## config.mk

```make
export PLATFORM = ihp-sg13g2
export DESIGN_NAME = seg7_frame_serializer
export DESIGN_NICKNAME = d
export VERILOG_FILES = /design/src/rtl/display_pkg.sv /design/src/rtl/serial_tick_gen.sv /design/src/rtl/seg7_frame_serializer.sv
export SDC_FILE = /design/constraint.sdc
export NUM_CORES = 1
export LEC_CHECK = 0
export ABC_AREA = 0
export BUFFER_PORTS_ARGS = -buffer_cell sg13g2_buf_4
export CAP_MARGIN = 40
export CORE_MARGIN = 20
export CORE_UTILIZATION = 40
export DETAILED_ROUTE_END_ITERATION = 6
export REMOVE_ABC_BUFFERS = 1
export SYNTH_ARGS = -nofsm -noshare
export SYNTH_HDL_FRONTEND = slang
export SYNTH_SLANG_ARGS = --single-unit
```

## constraint.sdc

```tcl
create_clock -name i_clk -period 1.62 [get_ports i_clk]
set_input_delay 0.162 -clock i_clk [delete_from_list [all_inputs] [get_ports i_clk]]
set_output_delay 0.162 -clock i_clk [all_outputs]
set_load 0.01 [all_outputs]
```

## src/rtl/display_pkg.sv

```systemverilog
// rtl/display_pkg.sv - shared state encoding and segment bit positions for the display path
package display_pkg;

  localparam logic [1:0] ST_IDLE     = 2'd0;
  localparam logic [1:0] ST_SHIFT_LO = 2'd1;
  localparam logic [1:0] ST_SHIFT_HI = 2'd2;
  localparam logic [1:0] ST_LATCH    = 2'd3;

  typedef enum logic [1:0] {
    S_IDLE     = ST_IDLE,
    S_SHIFT_LO = ST_SHIFT_LO,
    S_SHIFT_HI = ST_SHIFT_HI,
    S_LATCH    = ST_LATCH
  } state_t;

  // Bit position of each segment inside one SEG_WIDTH digit pattern
  localparam int SEG_A  = 0;
  localparam int SEG_B  = 1;
  localparam int SEG_C  = 2;
  localparam int SEG_D  = 3;
  localparam int SEG_E  = 4;
  localparam int SEG_F  = 5;
  localparam int SEG_G  = 6;
  localparam int SEG_DP = 7;

endpackage

```

## src/rtl/serial_tick_gen.sv

```systemverilog
// rtl/serial_tick_gen.sv - loadable down-counter giving one tick every CLK_DIV enabled cycles
module serial_tick_gen #(
  parameter int CLK_DIV = 4
) (
  input  logic i_clk,
  input  logic i_reset,
  input  logic i_load,
  input  logic i_en,
  output logic o_tick
);

  localparam int CW = $clog2(CLK_DIV + 1);
  localparam logic [CW-1:0] RELOAD = CW'(CLK_DIV - 1);

  logic [CW-1:0] r_cnt;

  always_ff @(posedge i_clk or posedge i_reset) begin
    if (i_reset) begin
      r_cnt <= RELOAD;
    end else if (i_load) begin
      r_cnt <= RELOAD;
    end else if (i_en && (r_cnt != '0)) begin
      r_cnt <= r_cnt - CW'(1);
    end
  end

  assign o_tick = i_en && (r_cnt == '0);

endmodule

```

## src/rtl/seg7_frame_serializer.sv

```systemverilog
// rtl/seg7_frame_serializer.sv - shifts a packed 7-segment frame out on data/clock/latch lines
// Optional self-refresh when SEG7_SER_AUTO_REFRESH_EN is defined.
module seg7_frame_serializer #(
  parameter int NUM_DIGITS     = 6,
  parameter int SEG_WIDTH      = 8,
  parameter int CLK_DIV        = 4,
  parameter int MSB_FIRST      = 1,
  parameter int REFRESH_CYCLES = 1024
) (
  input  logic                            i_clk,
  input  logic                            i_reset,
  input  logic                            i_start,
  input  logic [NUM_DIGITS*SEG_WIDTH-1:0] i_data,
  output logic                            o_busy,
  output logic                            o_done,
  output logic                            o_serial_data,
  output logic                            o_serial_clk,
  output logic                            o_serial_latch
);
  import display_pkg::*;

  localparam int B  = NUM_DIGITS * SEG_WIDTH;
  localparam int BW = $clog2(B + 1);

  state_t         r_state, w_state_next;
  logic [B-1:0]   r_shift, w_shift_next;
  logic [BW-1:0]  r_bits, w_bits_next;
  logic           r_busy, r_done, r_sdata, r_sclk, r_latch;
  logic           w_tick, w_go, w_done_next, w_bit;

`ifdef SEG7_SER_AUTO_REFRESH_EN
  localparam int IW = $clog2(REFRESH_CYCLES + 1);
  localparam logic [IW-1:0] IDLE_LAST = IW'(REFRESH_CYCLES - 1);

  logic [IW-1:0] r_idle;
  logic          w_expire;

  // Counts IDLE cycles; any frame start (requested or automatic) restarts it
  assign w_expire = (r_state == S_IDLE) && (r_idle == IDLE_LAST);
  assign w_go     = i_start || w_expire;

  always_ff @(posedge i_clk or posedge i_reset) begin
    if (i_reset) begin
      r_idle <= '0;
    end else if ((r_state != S_IDLE) || w_go) begin
      r_idle <= '0;
    end else begin
      r_idle <= r_idle + IW'(1);
    end
  end
`else
  logic w_unused_refresh;
  assign w_unused_refresh = (REFRESH_CYCLES != 0);
  assign w_go = i_start;
`endif

  serial_tick_gen #(
    .CLK_DIV (CLK_DIV)
  ) u_tick (
    .i_clk   (i_clk),
    .i_reset (i_reset),
    .i_load  (w_state_next != r_state),
    .i_en    (r_state != S_IDLE),
    .o_tick  (w_tick)
  );

  always_comb begin
    w_state_next = r_state;
    w_shift_next = r_shift;
    w_bits_next  = r_bits;
    w_done_next  = 1'b0;
    case (r_state)
      S_IDLE: begin
        if (w_go) begin
          w_state_next = S_SHIFT_LO;
          w_shift_next = i_data;
          w_bits_next  = BW'(B - 1);
        end
      end
      S_SHIFT_LO: begin
        if (w_tick) w_state_next = S_SHIFT_HI;
      end
      S_SHIFT_HI: begin
        if (w_tick) begin
          if (r_bits == '0) begin
            w_state_next = S_LATCH;
          end else begin
            w_state_next = S_SHIFT_LO;
            w_bits_next  = r_bits - BW'(1);
            w_shift_next = (MSB_FIRST != 0) ? (r_shift << 1) : (r_shift >> 1);
          end
        end
      end
      S_LATCH: begin
        if (w_tick) begin
          w_state_next = S_IDLE;
          w_done_next  = 1'b1;
        end
      end
      default: w_state_next = S_IDLE;
    endcase
  end

  assign w_bit = (MSB_FIRST != 0) ? w_shift_next[B-1] : w_shift_next[0];

  // Outputs are registered from the next state so they line up with it
  always_ff @(posedge i_clk or posedge i_reset) begin
    if (i_reset) begin
      r_state <= S_IDLE;
      r_shift <= '0;
      r_bits  <= '0;
      r_busy  <= 1'b0;
      r_done  <= 1'b0;
      r_sdata <= 1'b0;
      r_sclk  <= 1'b0;
      r_latch <= 1'b0;
    end else begin
      r_state <= w_state_next;
      r_shift <= w_shift_next;
      r_bits  <= w_bits_next;
      r_busy  <= (w_state_next != S_IDLE);
      r_done  <= w_done_next;
      r_sdata <= ((w_state_next == S_SHIFT_LO) || (w_state_next == S_SHIFT_HI)) && w_bit;
      r_sclk  <= (w_state_next == S_SHIFT_HI);
      r_latch <= (w_state_next == S_LATCH);
    end
  end

  assign o_busy         = r_busy;
  assign o_done         = r_done;
  assign o_serial_data  = r_sdata;
  assign o_serial_clk   = r_sclk;
  assign o_serial_latch = r_latch;

endmodule
```

# Word-level counts from Yosys, hierarchy flattened
# Index checks and enable logic that the tools add are counted.
dict set report totals {
  regBits 64
  in_bits 51
  out_inout_bits 5
  word_cells 53
}
dict set report classes {
  add_sub_neg 2
  eq_ne 10
  mux 18
  reduce_logical 13
}
# op count
set ops {}
lappend ops {{$mux 48} 3}
lappend ops {{$pmux 48 s2} 1}
lappend ops {{$mux 6} 3}
lappend ops {{$pmux 6 s2} 1}
lappend ops {{$mux 2} 5}
lappend ops {{$eq 2x2->1 const B} 4}
lappend ops {{$pmux 2 s4} 1}
lappend ops {{$reduce_bool 2->1} 4}
lappend ops {{$logic_not 6->1} 1}
lappend ops {{$mux 3} 2}
lappend ops {{$sub 6x1->6 const B} 1}
lappend ops {{$eq 2x1->1 const B} 2}
lappend ops {{$ne 2x2->1 const B} 2}
lappend ops {{$reduce_and 4->1} 1}
lappend ops {{$logic_and 1x1->1} 3}
lappend ops {{$logic_not 3->1} 1}
lappend ops {{$reduce_bool 3->1} 1}
lappend ops {{$sub 3x1->3 const B} 1}
lappend ops {{$logic_not 2->1} 1}
lappend ops {{$mux 1} 2}
lappend ops {{$ne 2x1->1 const B} 1}
lappend ops {{$ne 2x2->1} 1}
lappend ops {{$logic_or 1x1->1} 1}

# Logic depth before layout (Yosys ltp)
# Gate-level depths: netlist (run 1).
dict set report logic_depth {
  ltp_word 7
  mapped_depth 8
  depth_no_buf 5
}

# By module
# From an unflattened synthesis (run 1), not the netlist that was laid out.
dict set report hier_totals {
  cells_unflattened 302
  area_unflattened_um2 5252.7
}
# mod instances cells_per_inst area_each_um2 seq_area_each_um2
set by_module_without_submodules {}
lappend by_module_without_submodules {seg7_frame_serializer 1 287 4998.6 2988.3}
lappend by_module_without_submodules {serial_tick_gen 1 15 254.0 147.0}

# Worst setup path after synthesis (run 1)
# OpenSTA, ideal clock, no wires.
dict set report synth_timing {
  path_type {register to register}
  start {register u_tick.r_cnt[0]}
  end {register r_bits[2]}
  setup_time_ps 118
  arrival_time_ps 924
  required_ps 1502
  slack_ps 578
  stages_incl_launch_ff 9
  path_buffers 3
  synth_period_minus_slack_ps 1042
  cell_sequence {dfrbpq_1 nand3b_1 buf_4 a21o_2 o21ai_1 buf_8 buf_16 a21oi_2 nor2_2}
}
dict set report synth_between {
  elab_chain_cells 4
}
# element line
set synth_rtl {}
lappend synth_rtl {{from (decl)} serial_tick_gen.sv:15} ;# logic [CW-1:0] r_cnt;
lappend synth_rtl {{from (signal assigned)} serial_tick_gen.sv:23} ;# r_cnt <= r_cnt - CW'(1);
lappend synth_rtl {{$logic_not 3->1} serial_tick_gen.sv:27} ;# assign o_tick = i_en && (r_cnt == '0);
lappend synth_rtl {{$logic_and 1x1->1} serial_tick_gen.sv:27}
lappend synth_rtl {{$ne 2x1->1 (no line)} --}
lappend synth_rtl {{$reduce_and 4->1 (no line)} --}
lappend synth_rtl {{to (signal assigned)} seg7_frame_serializer.sv:120} ;# r_bits <= w_bits_next;
lappend synth_rtl {{to (decl)} seg7_frame_serializer.sv:27} ;# logic [BW-1:0] r_bits, w_bits_next;
# Every way passes these cells.
# A chain may end at the register's enable or synchronous reset.

# Worst setup path in the final report (run 1)
dict set report layout_timing {
  start {register r_bits[0]}
  end {register r_shift[16]}
}
dict set report layout_between {
  elab_chain_cells 3
}
# element line
set layout_rtl {}
lappend layout_rtl {{$logic_not 6->1} seg7_frame_serializer.sv:85} ;# if (r_bits == '0) begin
lappend layout_rtl {{$ne 2x2->1 (no line)} --}
lappend layout_rtl {{$reduce_and 4->1 (no line)} --}
lappend layout_rtl {{to (signal assigned)} seg7_frame_serializer.sv:119} ;# r_shift <= w_shift_next;
lappend layout_rtl {{to (decl)} seg7_frame_serializer.sv:26} ;# logic [B-1:0] r_shift, w_shift_next;
# Every way passes these cells.

==> flow_metrics.tcl, run 1 <==
set metrics [dict create \
    outcome "finished, violations left" \
    violations "max-fanout violations" \
    cp_slowest_stage_delay_ns 0.23 \
    cts_setup_buffers 0 \
    worst_slew_pin_slew_ns 0.278 \
    grt_pass1_vias 2509 \
    path_clk_slew_ns 0.03 \
    crit_required_ns 1.81 \
    num_vias 2316 \
    p_per_area_nw_per_um2 841 \
    die_x_um 156 \
    cts_buffers 17 \
    netlist_instances 294 \
    num_rows 29 \
    synthXorXnorAreaFrac_pct 0.272 \
    crit_type "reg2reg" \
    antenna_found_initial 0 \
    multi_input_area_um2 1580 \
    cts-htree-levels 4 \
    grt_max_degree 17 \
    drtPass1Iterations 4 \
    drcViolationCount 0 \
    syn_to_final_growth_pct 21.5 \
    final_cell_mix "64 x dfrbpq_1, 56 x o21ai_1, 56 x buf_4, 52 x inv_1, 47 x a22oi_1" \
    avgSynthCellArea_um2 18.2 \
    finalPower_w 0.00545 \
    cts.sinks 64 \
    overflow 0 \
    path_delay_family "compound AO/OA/AOI/OAI gates" \
    crit_slowest_cell "dfrbpq_1" \
    layout.nets 439 \
    num_io_pins 56 \
    min_from "i_data[0]" \
    cts.path.max_buffers 2 \
    design_area_um2 6480 \
    filler_cell_count 741 \
    drv_slew 0 \
    routed_via_density 6.00 \
    final_util_pct 51.4 \
    post-place-ws_ns 0.294 \
    synth_comb_area_leader "compound AO/OA/AOI/OAI gates" \
    finalSetupViolations 0 \
    regArea_um2 3140 \
    clock_latency_ns 0.33 \
    fanout_violations 1 \
    whs_path_depth 3 \
    rsz0062_at_grt "false" \
    die_h_um 156 \
    drtAntennaViolNets 0 \
    p_leak_nw 420 \
    initial_core_util_pct 42.3 \
    critical_path_buf_inv_count 2 \
    drt_iter0_drc 69 \
    hp-class "in2reg" \
    layout-drive-gt1-share_pct 22.0 \
    final.period_utilization_pct 82.8 \
    relSlewSlack_pct 88.9 \
    synth-seq-cells 64 \
    crit_path_start "r_bits[0]$_DFFE_PP0P_" \
    min_period_ns 1.34 \
    synthSimpleGateAreaFrac_pct 7.86 \
    grt_use_total_pct 5.74 \
    cts_tree "done" \
    port_buffers 55 \
    end_kind "flip-flop" \
    crit_chain "nor4_2, a21o_2, o21ai_1, buf_1, buf_1, o21ai_1" \
    dieArea_um2 24200 \
    yosysUniqueCellTypes 31 \
    setup_ws_ns 0.278 \
    core_area_um2 12600 \
    hold_buffers 0 \
    timing.rr.end "r_shift[16]$_DFFE_PP0P_" \
    vdd_drop_max_uv 6070 \
    path_max_fanout 8 \
    grt_pass1_wl_um 15300 \
    critical_path_arrival_ns 1.53 \
    start_kind "flip-flop" \
    wl_um 9550 \
    ys_seq_area_share_pct 58.8 \
    hold_end "r_shift[0]$_DFFE_PP0P_" \
    cts_resized 0 \
    rrSetupSlack_ns 0.28 \
    synthMuxAreaShare_pct 0.340 \
    taps 0 \
    final_common_cell "dfrbpq_1" \
    max_freq_mhz 745 \
    placed_area_um2 6090 \
    yosysWarnings 1 \
    avgRoutedWirePerCell_um 24.7 \
    place_congestion 0.508 \
    antennaDiodeCount 0 \
    synth_area_um2 5340 \
    r2r_start "r_bits[0]$_DFFE_PP0P_" \
    dp_hpwl_um 7440 \
    finalHoldViolations 0 \
    ctsRootBufferMaster "buf_4" \
    reg2regPathDepth 6 \
    clock_skew_ns 0.00396 \
    synth_compound_area_share_pct 21.1 \
    maxCapViolCount 0 \
]
through the flow:
stage / cells / setup TNS, ns / hold WS, ns
6_report: 386 / 0 / 0.0146
5_1_grt: 386 / 0 / 0.00113
4_1_cts: 386 / 0 / 0.00518
3_5_place_dp: 369 / 0 / 0.274
3_3_place_gp: 369 / 0 / 0.278
2_1_floorplan: 276 / -30.57 / 0.256
worst min-delay path, cell delays in order:
cell and delay [ns]:
buf_4 0.06, nand2_1 0.04, o21ai_1 0.05
worst max-delay path by stage:
stage / to / slack (ns) / depth (start not counted)
floorplan: r_bits[4]$_DFFE_PP0P_ / -0.72 / 5
global placement: r_shift[15]$_DFFE_PP0P_ / 0.34 / 7
detailed placement: r_shift[42]$_DFFE_PP0P_ / 0.29 / 6
CTS: r_shift[16]$_DFFE_PP0P_ / 0.28 / 6
global route: r_shift[19]$_DFFE_PP0P_ / 0.15 / 6
finish: r_shift[16]$_DFFE_PP0P_ / 0.28 / 6
state kept, by name, indices dropped and copies added (netlist names):
register,cells
r_state,2
o_busy,1
o_serial_data,1
u_tick.r_cnt,3
o_serial_clk,1
o_serial_latch,1
r_shift,48
o_done,1
r_bits,6
logic make-up after synthesis:
kind of cell	Yosys count
xor+xnor	1
flops	64
compound gates	112
simple gates	46
buf+inv	70
mux	1
report_power, final:
part,switching (W),internal (W),total (W)
combinational,0.000546,0.000480,0.00103
clock,0.000415,0.000742,0.00116
sequential,0.000240,0.00303,0.00327
cell usage after synthesis:
master | number | area [um2]
a21oi_1 | 4 | 36.3
nand3b_1 | 2 | 25.4
dfrbpq_1 | 64 | 3140
or2_1 | 1 | 9.07
nor4_1 | 1 | 10.9
buf_8 | 8 | 189
a21oi_2 | 2 | 29.0
nand2_2 | 1 | 10.9
buf_4 | 5 | 72.6
nand4_1 | 1 | 10.9
a22oi_1 | 47 | 510
nor2_1 | 11 | 79.8
buf_16 | 1 | 45.4
nand3_1 | 3 | 27.2
nor3_1 | 3 | 27.2
nor4_2 | 1 | 21.8
buf_2 | 3 | 27.2
nor3_2 | 1 | 16.3
nand2b_1 | 2 | 18.1
mux2_1 | 1 | 18.1
buf_1 | 1 | 7.26
and2_1 | 5 | 45.4
xnor2_1 | 1 | 14.5
a21o_2 | 1 | 14.5
and3_1 | 1 | 12.7
nand2_1 | 10 | 72.6
o21ai_1 | 56 | 508
a21o_1 | 2 | 25.4
nor2b_1 | 1 | 9.07
inv_1 | 52 | 283
nor2_2 | 2 | 21.8
layout make-up:
class	instances	area share, %
multi-input combinational	160	24.3
timing repair buffer	93	16.9
inverter	52	4.36
sequential	64	48.3
clock buffer	17	6.04
per-layer routing:
| metal | up-vias | global-route usage, % | wire length [um] |
|---|---|---|---|
| Metal5 | - | 0 | 0 |
| Metal4 | 0 | 0 | 144 |
| Metal3 | 23 | 9.74 | 4590 |
| Metal2 | 1043 | 13.7 | 4810 |
| Metal1 | 1250 | - | - |
Note: power is estimated with default switching activity, not from simulation.
==> run 2: changes to the inputs <==
==> constraint.sdc (replaced) <==
create_clock -name i_clk -period 1.1 [get_ports i_clk]
set_input_delay 0.11 -clock i_clk [delete_from_list [all_inputs] [get_ports i_clk]]
set_output_delay 0.11 -clock i_clk [all_outputs]
set_load 0.01 [all_outputs]
==> flow_metrics.tcl, run 2 (same netlist as run 1, synthesis figures left out) <==
set metrics [dict create \
    outcome "finished, violations left" \
    violations "max-fanout violations" \
    hp-class "in2reg" \
    die_x_um 156 \
    holdWs_ns 0.00212 \
    cts.sinks 64 \
    wl_um 10600 \
    filler_cell_count 621 \
    crit_chain "nor4_2, a21o_2, o21ai_1, buf_4, buf_8, buf_8, o21ai_1" \
    grt_pass1_vias 2736 \
    critical_path_arrival_ns 1.27 \
    cts_tree "done" \
    syn_to_final_growth_pct 45.5 \
    crit_slowest_cell "dfrbpq_1" \
    start_kind "flip-flop" \
    post-place-ws_ns 0.0212 \
    core_area_um2 12600 \
    taps 0 \
    max_freq_mhz 932 \
    relSlewSlack_pct 90.4 \
    min_period_ns 1.07 \
    crit_type "reg2reg" \
    layout.nets 507 \
    num_rows 29 \
    dieArea_um2 24200 \
    final_cell_mix "61 x dfrbpq_1, 58 x buf_4, 56 x o21ai_1, 52 x inv_1, 47 x a22oi_1" \
    finalHoldViolations 0 \
    num_io_pins 56 \
    drcViolationCount 0 \
    cts_buffers 17 \
    drt_iter0_drc 142 \
    clock_skew_ns 0.00587 \
    clock_latency_ns 0.34 \
    grt_pass1_wl_um 16700 \
    drv_slew 0 \
    initial_core_util_pct 42.3 \
    path_max_fanout 8 \
    drtAntennaViolNets 0 \
    final_common_cell "dfrbpq_1" \
    place_congestion 0.509 \
    cp_slowest_stage_delay_ns 0.19 \
    crit_required_ns 1.30 \
    fanout_violations 1 \
    ctsRootBufferMaster "buf_4" \
    dp_hpwl_um 7710 \
    die_h_um 156 \
    overflow 0 \
    cts.path.max_buffers 2 \
    cts-htree-levels 4 \
    largest_register_ffs 48 \
    num_vias 2544 \
    finalSetupViolations 0 \
    top_regs "r_shift: 48 flops, r_bits: 6 flops, u_tick.r_cnt: 3 flops" \
    end_kind "flip-flop" \
    grt_use_total_pct 6.17 \
    vdd_drop_max_uv 17900 \
    layout-drive-gt1-share_pct 24.7 \
    regMostFlops "r_shift" \
    p_leak_nw 379 \
    p_per_area_nw_per_um2 1100 \
    antenna_found_initial 0 \
    port_buffers 55 \
    avgRoutedWirePerCell_um 23.3 \
    rrSetupSlack_ns 0.03 \
    antennaDiodeCount 0 \
    drtPass1Iterations 4 \
    setup_ws_ns 0.0269 \
    final.period_utilization_pct 97.6 \
    routed_via_density 5.60 \
    grt_max_degree 17 \
    maxCapViolCount 0 \
    rsz0062_at_grt "true" \
    worst_slew_pin_slew_ns 0.241 \
    path_clk_slew_ns 0.03 \
]
-- run 2: worst max-delay path, delay by kind of cell, from the launching register on --
kind	cells	cell delay, ns
compound gates	3	0.33
buf+inv	3	0.27
simple gates	1	0.15
flops	1	0.19
-- run 2: path summary, 6_finish.rpt --
| path | from | to | cells after the start |
|---|---|---|---|
| setup / recovery | r_bits[0]$_DFFE_PP0P_ | r_shift[35]$_DFFE_PP0P_ | 7 |
| hold / removal | i_data[33] | r_shift[33]$_DFFE_PP0P_ | 3 |
| setup reg to reg | r_bits[0]$_DFFE_PP0P_ | r_shift[35]$_DFFE_PP0P_ | 7 |
| hold reg to reg | u_tick.r_cnt[2]$_DFFE_PP0P_ | u_tick.r_cnt[2]$_DFFE_PP0P_ | 1 |
| max in group asynchronous | i_reset | r_shift[2]$_DFFE_PP0P_ | 4 |
| min in group asynchronous | i_reset | r_shift[1]$_DFFE_PP0P_ | 3 |
-- run 2: area by class of cell --
class,count,area [um2],share of cell area [%]
flip-flops and latches,64,3140,40.5
repair buffers,161,2360,30.4
multi-input cells,160,1590,20.5
clock buffers,17,392,5.05
inverters,52,283,3.65
-- run 2: routing by layer --
layer / vias up / wire [um] / part of all wire (%) / track usage [%]
Metal5: - / 0 / 0 / 0
Metal4: 0 / 160 / 1.5 / 0
Metal3: 32 / 4700 / 44 / 9.88
Metal2: 1122 / 5730 / 54 / 15.5
Metal1: 1390 / - / - / -
-- run 2: repair_timing --
action,in CTS,in global routing
resized for setup,0,19
hold buffers,37,1
endpoints found under the setup margin,0,45
setup buffers,0,13
endpoints found under the hold margin,37,1
-- run 2: per-stage QoR --
step                power (W)  cell area (um2)  setup TNS (ns)  util [%]  cells
floorplan             0.00575             5000          -78.77         -    276
global placement      0.00658             6470               0      51.2    386
detailed placement    0.00663             6470               0      51.2    386
CTS                   0.00845             7470               0      59.1    440
global route          0.00898             7760          -0.392      61.5    454
finish                0.00856             7760               0      61.5    454
-- run 2: power breakdown --
part	internal, W	switching (W)
Sequential	0.00447	0.000316
Combinational	0.00111	0.000935
Clock	0.00109	0.000630
==> run 3: changes to the inputs <==
--- a/config.mk
+++ b/config.mk
@@ -11,7 +11,6 @@
 export CORE_MARGIN = 20
 export CORE_UTILIZATION = 40
 export DETAILED_ROUTE_END_ITERATION = 6
-export REMOVE_ABC_BUFFERS = 1
 export SYNTH_ARGS = -nofsm -noshare
 export SYNTH_HDL_FRONTEND = slang
 export SYNTH_SLANG_ARGS = --single-unit
==> constraint.sdc (replaced) <==
create_clock -name i_clk -period 0.98 [get_ports i_clk]
set_input_delay 0.098 -clock i_clk [delete_from_list [all_inputs] [get_ports i_clk]]
set_output_delay 0.098 -clock i_clk [all_outputs]
set_load 0.01 [all_outputs]
==> flow_metrics.tcl, run 3 (same netlist as run 1, synthesis figures left out) <==
set metrics [dict create \
    outcome "finished, violations left" \
    violations "max-fanout violations, negative setup slack" \
    worstSetupPathDepth 7 \
    clockPowerShare_pct 21.8 \
    num_vias 2717 \
    wl_um 11200 \
    crit_type "reg2reg" \
    top_regs "r_shift: 48 flops, r_bits: 6 flops, u_tick.r_cnt: 3 flops" \
    crit_slowest_cell "dfrbpq_1" \
    synth_nets 345 \
    p_per_area_nw_per_um2 1230 \
    max_freq_mhz 906 \
    core_area_um2 12600 \
    avgRoutedWirePerCell_um 23.2 \
    die_h_um 156 \
    grt_pass1_wl_um 18000 \
    port_buffers 55 \
    critical_path_buf_inv_count 2 \
    path_clk_slew_ns 0.03 \
    drcViolationCount 0 \
    routed_via_density 5.64 \
    place_congestion 0.479 \
    cp_slowest_stage_delay_ns 0.18 \
    switching_share_pct 22.3 \
    critical_path.most_common_cell "nand2_2" \
    stdcell_count 482 \
    finalHoldViolations 0 \
    cts-htree-levels 4 \
    crit_required_ns 1.19 \
    regMostFlops "r_shift" \
    regArea_um2 3140 \
    worst_slew_pin_slew_ns 0.187 \
    r2r_start "u_tick.r_cnt[2]$_DFFE_PP0P_" \
    finalSetupViolations 57 \
    p_leak_nw 371 \
    critical_path_arrival_ns 1.31 \
    relSlewSlack_pct 92.5 \
    largest_register_ffs 48 \
    layout-drive-gt1-share_pct 24.9 \
    antenna_found_initial 0 \
    setup_ws_ns -0.123 \
    start_kind "flip-flop" \
    dp_hpwl_um 7840 \
    initial_core_util_pct 42.3 \
    grt_pass1_vias 2887 \
    taps 0 \
    num_io_pins 56 \
    syn_to_final_growth_pct 49.7 \
    rrSetupSlack_ns -0.12 \
    design_area_um2 7990 \
    path_max_fanout 8 \
    power_frac_comb_pct 23.7 \
    drtPass1Iterations 4 \
    dieArea_um2 24200 \
    layout.nets 520 \
    drtAntennaViolNets 0 \
    overflow 0 \
    cts.path.max_buffers 2 \
    fanout_violations 1 \
    cts_buffers 17 \
    crit_path_start "u_tick.r_cnt[2]$_DFFE_PP0P_" \
    clock_latency_ns 0.33 \
    end_kind "flip-flop" \
    hp-class "in2reg" \
    num_rows 29 \
    antennaDiodeCount 0 \
    clock_skew_ns 0.00411 \
    final_cell_mix "61 x dfrbpq_1, 59 x buf_4, 58 x buf_1, 56 x o21ai_1, 51 x inv_1" \
    crit_chain "nand3b_1, a21o_2, o21ai_1, buf_4, buf_8, nand2_2, nand2_2" \
    multi_input_area_um2 1600 \
    min_period_ns 1.10 \
    rsz0062_at_grt "true" \
    die_x_um 156 \
    final_common_cell "dfrbpq_1" \
    vdd_drop_max_uv 14600 \
    placed_area_um2 6610 \
    cts_tree "done" \
    dp_cells 402 \
    drt_iter0_drc 201 \
    internal_power_w 0.00766 \
    seq_power_share_pct 54.5 \
    drv_slew 0 \
    final.period_utilization_pct 113 \
    p_sw_w 0.00220 \
    filler_cell_count 600 \
    maxCapViolCount 0 \
    path_delay_family "compound AO/OA/AOI/OAI gates" \
    grt_use_total_pct 6.61 \
    timing.rr.end "r_bits[3]$_DFFE_PP0P_" \
    grt_max_degree 17 \
    reg2regPathDepth 7 \
    cts.sinks 64 \
    ctsRootBufferMaster "buf_4" \
    cp-endpoint "r_bits[3]$_DFFE_PP0P_" \
]
run 3: cell count changes in the layout (fill, tap and decap cells not counted), sizes merged:
| cell | delta |
|---|---|
| dlygate4sd3 | +7 |
| buf | +21 |
run 3: worst reg2reg max path, stage by stage (launching register included):
cell and delay [ns]:
dfrbpq_1 0.18, nand3b_1 0.13, a21o_2 0.18, o21ai_1 0.13, buf_4 0.18, buf_8 0.09, nand2_2 0.05, nand2_2 0.04
run 3: power groups by stage:
stage	Combinational, W	Clock (W)	Sequential [W]
after CTS	0.00231	0.00218	0.00537
final	0.00234	0.00215	0.00537
after global placement	0.00200	0	0.00539
after global routing	0.00260	0.00231	0.00545
after floorplan	0.00138	0	0.00534
after detailed placement	0.00205	0	0.00540
run 3: area by class of cell:
class	instances	area share (%)
clock buffer	32	6.27
timing repair buffer	174	30.8
inverter	52	3.56
multi-input combinational	160	20.1
sequential	64	39.3
run 3: repair_timing:
action                                 CTS  global route
pin swaps                                5             2
setup endpoints to repair               57            60
hold buffers                            45             0
setup buffers                            3             0
gates resized for setup                 19             1
endpoints found under the hold margin   45             0
run 3: layer usage:
| layer | vias up | track usage [%] | wire, um |
|---|---|---|---|
| Metal4 | 0 | 0.0766 | 242 |
| Metal2 | 1226 | 18.5 | 6580 |
| Metal5 | - | 0 | 0 |
| Metal3 | 64 | 9.08 | 4340 |
| Metal1 | 1427 | - | - |
run 3: worst min-delay path by stage:
stage | startpoint | end | slack, ns | depth (start not counted)
3_3_place_gp | i_data[0] | r_shift[0]$_DFFE_PP0P_ | 0.27 | 3
3_5_place_dp | i_data[0] | r_shift[0]$_DFFE_PP0P_ | 0.27 | 3
5_1_grt | i_data[2] | r_shift[2]$_DFFE_PP0P_ | 0.008 | 3
6_report | i_data[2] | r_shift[2]$_DFFE_PP0P_ | 0.01 | 3
4_1_cts | i_data[2] | r_shift[2]$_DFFE_PP0P_ | 0.004 | 3
2_1_floorplan | i_data[0] | r_shift[0]$_DFFE_PP0P_ | 0.19 | 2
run 3: stage by stage:
stage	hold slack (ns)	util (%)	setup TNS (ns)	setup slack [ns]	power [W]
5_1_grt	0.00836	63.3	-9.68	-0.199	0.0104
3_3_place_gp	0.273	52.3	-4.15	-0.112	0.00738
6_report	0.0122	63.3	-5.08	-0.123	0.00986
4_1_cts	0.00395	63.3	-4.56	-0.109	0.00986
3_5_place_dp	0.272	52.3	-5.14	-0.122	0.00744
2_1_floorplan	0.194	-	-1.41	-0.0567	0.00672
